<file path="src/rtl/priority_req_serializer.sv">
// Holds one request word and drains it as a stream of grant indices, highest set bit first.
// An all-zero word still produces a single framed beat flagged with out_empty.
module priority_req_serializer #(
   parameter int WIDTH = 128,
   parameter int IDXW  = 7,
   parameter int CNTW  = 8
) (
   input  logic             clk,
   input  logic             rst_n,
   input  logic             in_valid,
   output logic             in_ready,
   input  logic [WIDTH-1:0] in_req,
   output logic             out_valid,
   input  logic             out_ready,
   output logic [IDXW-1:0]  out_idx,
   output logic             out_last,
   output logic             out_empty,
   output logic [CNTW-1:0]  pend_cnt,
   input  logic             flush
);

   typedef enum logic {IDLE, DRAIN} state_e;

   state_e            state_q, state_d;
   logic [WIDTH-1:0]  req_q, req_d;
   logic [CNTW-1:0]   cnt_q, cnt_d;
   logic              empty_q, empty_d;
   logic [IDXW-1:0]   hi_idx;

   function automatic logic [CNTW-1:0] popcnt(input logic [WIDTH-1:0] v);
      logic [CNTW-1:0] s;
      s = '0;
      for (int i = 0; i < WIDTH; i++) s = s + CNTW'(v[i]);
      return s;
   endfunction

   // Ascending scan, so the last hit is the highest set bit (same order as the encoder).
   always_comb begin
      hi_idx = '0;
      for (int i = 0; i < WIDTH; i++)
         if (req_q[i]) hi_idx = IDXW'(i);
   end

   // Outputs depend on registered state only.
   always_comb begin
      in_ready  = (state_q == IDLE);
      out_valid = (state_q == DRAIN);
      out_idx   = (state_q == DRAIN && !empty_q) ? hi_idx : '0;
      out_last  = (state_q == DRAIN) && (cnt_q <= CNTW'(1));
      out_empty = (state_q == DRAIN) && empty_q;
      pend_cnt  = cnt_q;
   end

   always_comb begin
      state_d = state_q;
      req_d   = req_q;
      cnt_d   = cnt_q;
      empty_d = empty_q;
      if (flush) begin
         state_d = IDLE;
         req_d   = '0;
         cnt_d   = '0;
         empty_d = 1'b0;
      end else begin
         case (state_q)
            IDLE: begin
               if (in_valid) begin
                  req_d   = in_req;
                  cnt_d   = popcnt(in_req);
                  empty_d = (in_req == '0);
                  state_d = DRAIN;
               end
            end
            DRAIN: begin
               if (out_ready) begin
                  req_d[out_idx] = 1'b0;
                  cnt_d = (cnt_q != '0) ? cnt_q - CNTW'(1) : '0;
                  if (out_last) begin
                     state_d = IDLE;
                     empty_d = 1'b0;
                     cnt_d   = '0;
                  end
               end
            end
            default: state_d = IDLE;
         endcase
      end
   end

   always_ff @(posedge clk or negedge rst_n) begin
      if (!rst_n) begin
         state_q <= IDLE;
         req_q   <= '0;
         cnt_q   <= '0;
         empty_q <= 1'b0;
      end else begin
         state_q <= state_d;
         req_q   <= req_d;
         cnt_q   <= cnt_d;
         empty_q <= empty_d;
      end
   end

endmodule

</file>
<file path="config.mk">
export PLATFORM = ihp-sg13g2
export DESIGN_NAME = priority_req_serializer
export DESIGN_NICKNAME = d
export VERILOG_FILES = /design/src/rtl/priority_req_serializer.sv
export SDC_FILE = /design/constraint.sdc
export NUM_CORES = 1
export LEC_CHECK = 0
export ABC_AREA = 1
export BUFFER_PORTS_ARGS = -buffer_cell sg13g2_buf_2
export CAP_MARGIN = 20
export CORE_MARGIN = 35
export CORE_UTILIZATION = 35
export DETAILED_ROUTE_END_ITERATION = 7
export PLACE_DENSITY = 0.55
export SYNTH_ARGS = -nofsm -noshare
export SYNTH_HDL_FRONTEND = slang
export SYNTH_SLANG_ARGS = --single-unit
</file>
<file path="constraint.sdc">
create_clock -name clk -period 11.8 [get_ports clk]
set_input_delay 0 -clock clk [delete_from_list [all_inputs] [get_ports clk]]
set_output_delay 0 -clock clk [all_outputs]
set_load 0.02 [all_outputs]
</file>
==> key figures, run 1 <==
Run status
  – Outcome: finished with violations
  – Failing checks: fanout limit

STA
  – Slew margin rel.: 78.5%
  – Final min period: 6.41 ns
  – Final worst path period share: 54.3%
  – Least-Margin Pin Slew: 0.538 ns
  – RSZ-0062 raised after global routing: no
  – Setup tns final: 0 ns
  – Layout Skew: 0.00682 ns
  – Final hold vios: 0
  – Max-fanout violation count: 1
  – Setup Viol. Count Final: 0
  – Slew Viols, Final: 0
  – F_max: 0.156 GHz

Detailed routing
  – DRC: 0
  – Routed vias/inst: 6.00
  – DR WL/cell: 31.3 um
  – Detailed Route Iter0 Violations: 988
  – Routed via count: 16.4k
  – DRT antenna net count: 0
  – Drt first pass iters: 5
  – Final wirelength: 85,400 um

Place
  – Port Buffers: 151
  – Final Wtd Congestion: 0.508
  – HPWL Detailed: 70,800 um

Clocking
  – Clk sinks: 137
  – Count of cells resized by post-cts repair: 0
  – Clk buf depth: 3
  – Clock Latency Late Sink: 0.30 ns
  – CTS tree: built
  – Setup Fix Bufs, Post-CTS: 0
  – Clock slew at reported path FFs: 0.02 ns
  – Htree depth: 5
  – Clock root buffer: buf_16
  – Cts bufs inserted: 49

Layout
  – Area Overhead vs Synth: 15.8%
  – Ant diodes: 0
  – Most common cell after layout, fill and taps aside: nand2_1
  – Share of cells above drive strength 1: 14.5%
  – Net count reported at finish: 2,857
  – Most frequent cells in the layout: nand2_1 (726), inv_1 (263), nor2_1 (205), buf_2 (151), xnor2_1 (144)

Worst setup path
  – R2R setup slack: 5.39 ns
  – CP required: 11.98 ns
  – Worst r2r src: req_q[2]
  – Max incr delay on CP: 0.36 ns
  – WP data arrival: 6.59 ns
  – Crit path launch type: flip-flop
  – Worst R2R End: req_q[115]
  – CP Class: flip-flop to flip-flop
  – Cell repeated most along the worst path: nand2_2
  – Setup crit end kind: flip-flop
  – CP max stage cell: buf_1
  – CP max FO: 8
  – R2R depth: 122

Floorplan
  – Die width: 349 um
  – Top-level I/O count: 152
  – Cell row count: 73
  – Initial Utilization: 35.4%
  – Die ar.: 122,000 um^2
  – Core area: 76,800 um^2
  – Die height: 349 um
  – Tap cells: 0

Run
  – Max_cap viols: 0

Logic synthesis
  – Warnings, synthesis: 1
  – Mapped Area: 27,200 um^2
  – Register area share after synthesis: 24.7%
  – Register bit total from synthesis: 137
  – Synth Area per Inst: 11.1 um^2
  – Yosys cell types: 35
  – Syn Inst Count: 2,455
  – Synth Net Count: 2,588

Min path
  – Hold Path Stages: 5
  – Hold path startpoint: in_req[3]
  – HP Class: input port to flip-flop
  – Hold EP: req_q[3]

Global routing
  – Global route total overflow: 0
  – Initial antenna violation count: 0
  – Total Routing Usage GR: 8.93%
  – Largest net degree at the start of global routing: 17
  – First-pass GRT wire length: 122,000 um
  – Vias in the first global route: 15.9k
## critical path: cells and delay by family, from the launching register on
family,cells,cell delay (ns)
buf+inv,3,0.75
compound gates,1,0.10
flops,1,0.23
simple gates,118,5.02
## cells in the mapped netlist (all sizes together)
cell type    count  area share (%)
nor2b           70             2.4
a22oi            1           0.040
and2            20            0.67
nand2          842              24
dlygate4sd2      8            0.43
nand3b           6            0.28
nor4            40             1.6
nand2b          42             1.4
inv            285             6.2
or2              1           0.033
xor2            69             3.7
buf            136             5.5
nor3            13            0.43
o21ai          113             3.8
a21oi          154             5.6
dfrbpq         137              25
nand4           38             1.5
nand3           93             3.1
or3              1           0.047
and3             2           0.093
a21o            10            0.47
nor2           230             6.5
xnor2          144             7.7
## what timing repair did
action,4_1_cts,5_1_grt
endpoints found under the hold margin,83,0
hold buffers,83,0
setup endpoints to repair,0,0
## layout make-up
class	instances	area, um^2
multi-input cells	1889	17200
clock inverters	9	49.0
flip-flops and latches	137	6710
inverters	285	1690
repair buffers	362	3650
clock buffers	49	2220
fillers	5053	45300
## cells by family (layout without fill, tap and decap cells)
family                    Yosys count  count (layout)  share of synthesized area (%)
AOI/OAI and AO/OA                 278             278                           9.83
xor gates and xnor gates          213             213                           11.4
buffers and inverters             429             705                           12.2
DFF                               137             137                           24.7
and+or+nand+nor                  1398            1398                           42.0
## worst max path at each step
stage	startpoint	end	slack [ns]	cells after the start
after floorplan	req_q[2]	req_q[106]	6.78	123
after global placement	req_q[2]	req_q[115]	5.57	122
after detailed placement	req_q[2]	req_q[83]	5.48	122
after CTS	req_q[2]	req_q[83]	5.46	122
after global routing	req_q[2]	req_q[83]	4.84	122
final	req_q[2]	req_q[115]	5.39	122
## stage by stage
stage	util [%]	setup WS, ns	instances	hold WS, ns	area, um^2
floorplan	-	6.78	2455	0.0970	27200
global placement	36.3	5.57	2590	0.203	27900
detailed placement	36.3	5.48	2590	0.212	27900
CTS	41.0	5.46	2731	0.000471	31500
global route	41.0	4.84	2731	0.0101	31500
finish	41.0	5.39	2731	0.0280	31500
## metal layers
metal	routed length [um]	GRT usage [%]	up-vias	part of all wire, %
Metal5	22	0	-	0.026
Metal4	5270	0.478	8	6.2
Metal3	38200	14.5	599	45
Metal2	41900	21.4	7567	49
Metal1	-	-	8212	-
## flip-flops by register name, summed over array words and instances, names as in the netlist
register / count
pend_cnt: 8
req_q: 127
empty_q: 1
out_valid: 1
Power of run 1 is left out: the tool's default activity adds up to more than one toggle a clock period on the data nets, which glitch-free logic cannot reach.
==> run 2, diff against run 1 <==
PLACE_DENSITY = 0.57   (was 0.55)
clock period = 5.4 ns   (was 11.8 ns; I/O delays follow)
==> key figures, run 2 (synthesis gave the netlist of run 1 again) <==
Clocking
  – Clk sinks: 137
  – Clk buf depth: 3
  – Clock slew at reported path FFs: 0.02 ns
  – Htree depth: 5
  – CTS tree: built
  – Cts bufs inserted: 49
  – Clock root buffer: buf_16
  – Clock Latency Late Sink: 0.30 ns

Floorplan
  – Tap cells: 0
  – Die width: 349 um
  – Initial Utilization: 35.4%
  – Top-level I/O count: 152
  – Die height: 349 um
  – Cell row count: 73
  – Core area: 76,800 um^2
  – Die ar.: 122,000 um^2

Layout
  – Area Overhead vs Synth: 19.7%
  – Most frequent cells in the layout: nand2_1 (695), inv_1 (262), nor2_1 (184), buf_2 (157), nand2_2 (147)
  – Fin area: 32,600 um^2
  – Most common cell after layout, fill and taps aside: nand2_1
  – Area of the multi-input gates: 17,500 um^2
  – Share of cells above drive strength 1: 17.9%
  – Largest register FFs: 127
  – Ant diodes: 0
  – Final std cells w/o fill: 2,766
  – Register area: 6710 um^2
  – Reg with most FFs: req_q
  – Fillers: 4,893
  – Net count reported at finish: 2,892

Worst setup path
  – Cell repeated most along the worst path: nand2_2
  – CP max FO: 6
  – Setup crit end kind: flip-flop
  – R2R setup slack: -0.18 ns
  – CP required: 5.58 ns
  – WP data arrival: 5.75 ns
  – Crit path launch type: flip-flop
  – CP Class: flip-flop to flip-flop
  – CP max stage cell: dfrbpq_2
  – Max incr delay on CP: 0.19 ns

Detailed routing
  – Routed vias/inst: 6.00
  – DR WL/cell: 30.7 um
  – DRT antenna net count: 0
  – Detailed Route Iter0 Violations: 1,145
  – DRC: 0
  – Routed via count: 16.6k
  – Final wirelength: 84,900 um
  – Drt first pass iters: 5

Global routing
  – Largest net degree at the start of global routing: 17
  – Vias in the first global route: 15.9k
  – Total Routing Usage GR: 8.84%
  – Initial antenna violation count: 0
  – First-pass GRT wire length: 121,000 um
  – Global route total overflow: 0

Place
  – Port Buffers: 151
  – Post-DP Area: 28,200 um^2
  – HPWL Detailed: 69,700 um
  – Final Wtd Congestion: 0.528
  – # placed instances: 2,604

STA
  – Final min period: 5.58 ns
  – Final worst path period share: 103%
  – Final hold vios: 0
  – Layout Skew: 0.00570 ns
  – Final worst slack: -0.176 ns
  – Max-fanout violation count: 1
  – RSZ-0062 raised after global routing: yes
  – F_max: 0.179 GHz
  – Slew Viols, Final: 0
  – Slew margin rel.: 78.6%
  – Setup Viol. Count Final: 118
  – Least-Margin Pin Slew: 0.536 ns

Run status
  – Outcome: finished with violations
  – Failing checks: fanout limit, setup timing

Min path
  – HP Class: input port to flip-flop

Run
  – Max_cap viols: 0
-- run 2: worst paths after layout --
kind | from | end | depth (start not counted)
worst max-delay path | req_q[2] | req_q[114] | 122
min in group asynchronous | rst_n | req_q[25] | 2
worst min register to register | req_q[101] | req_q[101] | 2
worst max register to register | req_q[2] | req_q[114] | 122
max in group asynchronous | rst_n | req_q[107] | 7
worst min-delay path | in_req[32] | req_q[32] | 5
-- run 2: timing repair --
item                       CTS  global route
pin swaps                    4            26
hold buffers                90             0
hold endpoints to repair    90             0
gates cloned                 0             0
setup buffers                6             9
setup endpoints to repair   85           128
resized for setup           37            60
-- run 2: cell type report --
class / count / area share (%)
Clock inverter: 9 / 0.150
Inverter: 285 / 5.19
Multi-Input combinational cell: 1889 / 53.6
Sequential cell: 137 / 20.6
Timing Repair Buffer: 397 / 13.7
Clock buffer: 49 / 6.82
-- run 2: stage by stage --
stage / setup slack, ns / util (%) / setup TNS (ns) / hold WS, ns
5_1_grt: -0.658 / 42.4 / -70.97 / 0.0101
4_1_cts: -0.120 / 42.0 / -5.48 / 0.000136
2_1_floorplan: 0.377 / - / 0 / 0.0970
6_report: -0.176 / 42.4 / -9.14 / 0.0425
3_3_place_gp: -0.0313 / 36.7 / -0.315 / 0.209
3_5_place_dp: -0.100 / 36.7 / -1.54 / 0.213
-- run 2: metal layers --
metal | GRT usage [%] | wire length, um | up-vias
Metal1 | - | - | 8283
Metal2 | 21.0 | 41900 | 7698
Metal3 | 14.4 | 37800 | 601
Metal4 | 0.619 | 5110 | 13
Metal5 | 0 | 132 | -
-- run 2: worst max-delay path: cells and delay by family, from the launching register on --
kind / cells / cell delay, ns
AOI/OAI and AO/OA: 2 / 0.21
DFF: 1 / 0.19
and+or+nand+nor: 116 / 4.50
buffers and inverters: 4 / 0.34
Power of run 2 is left out for the same reason.
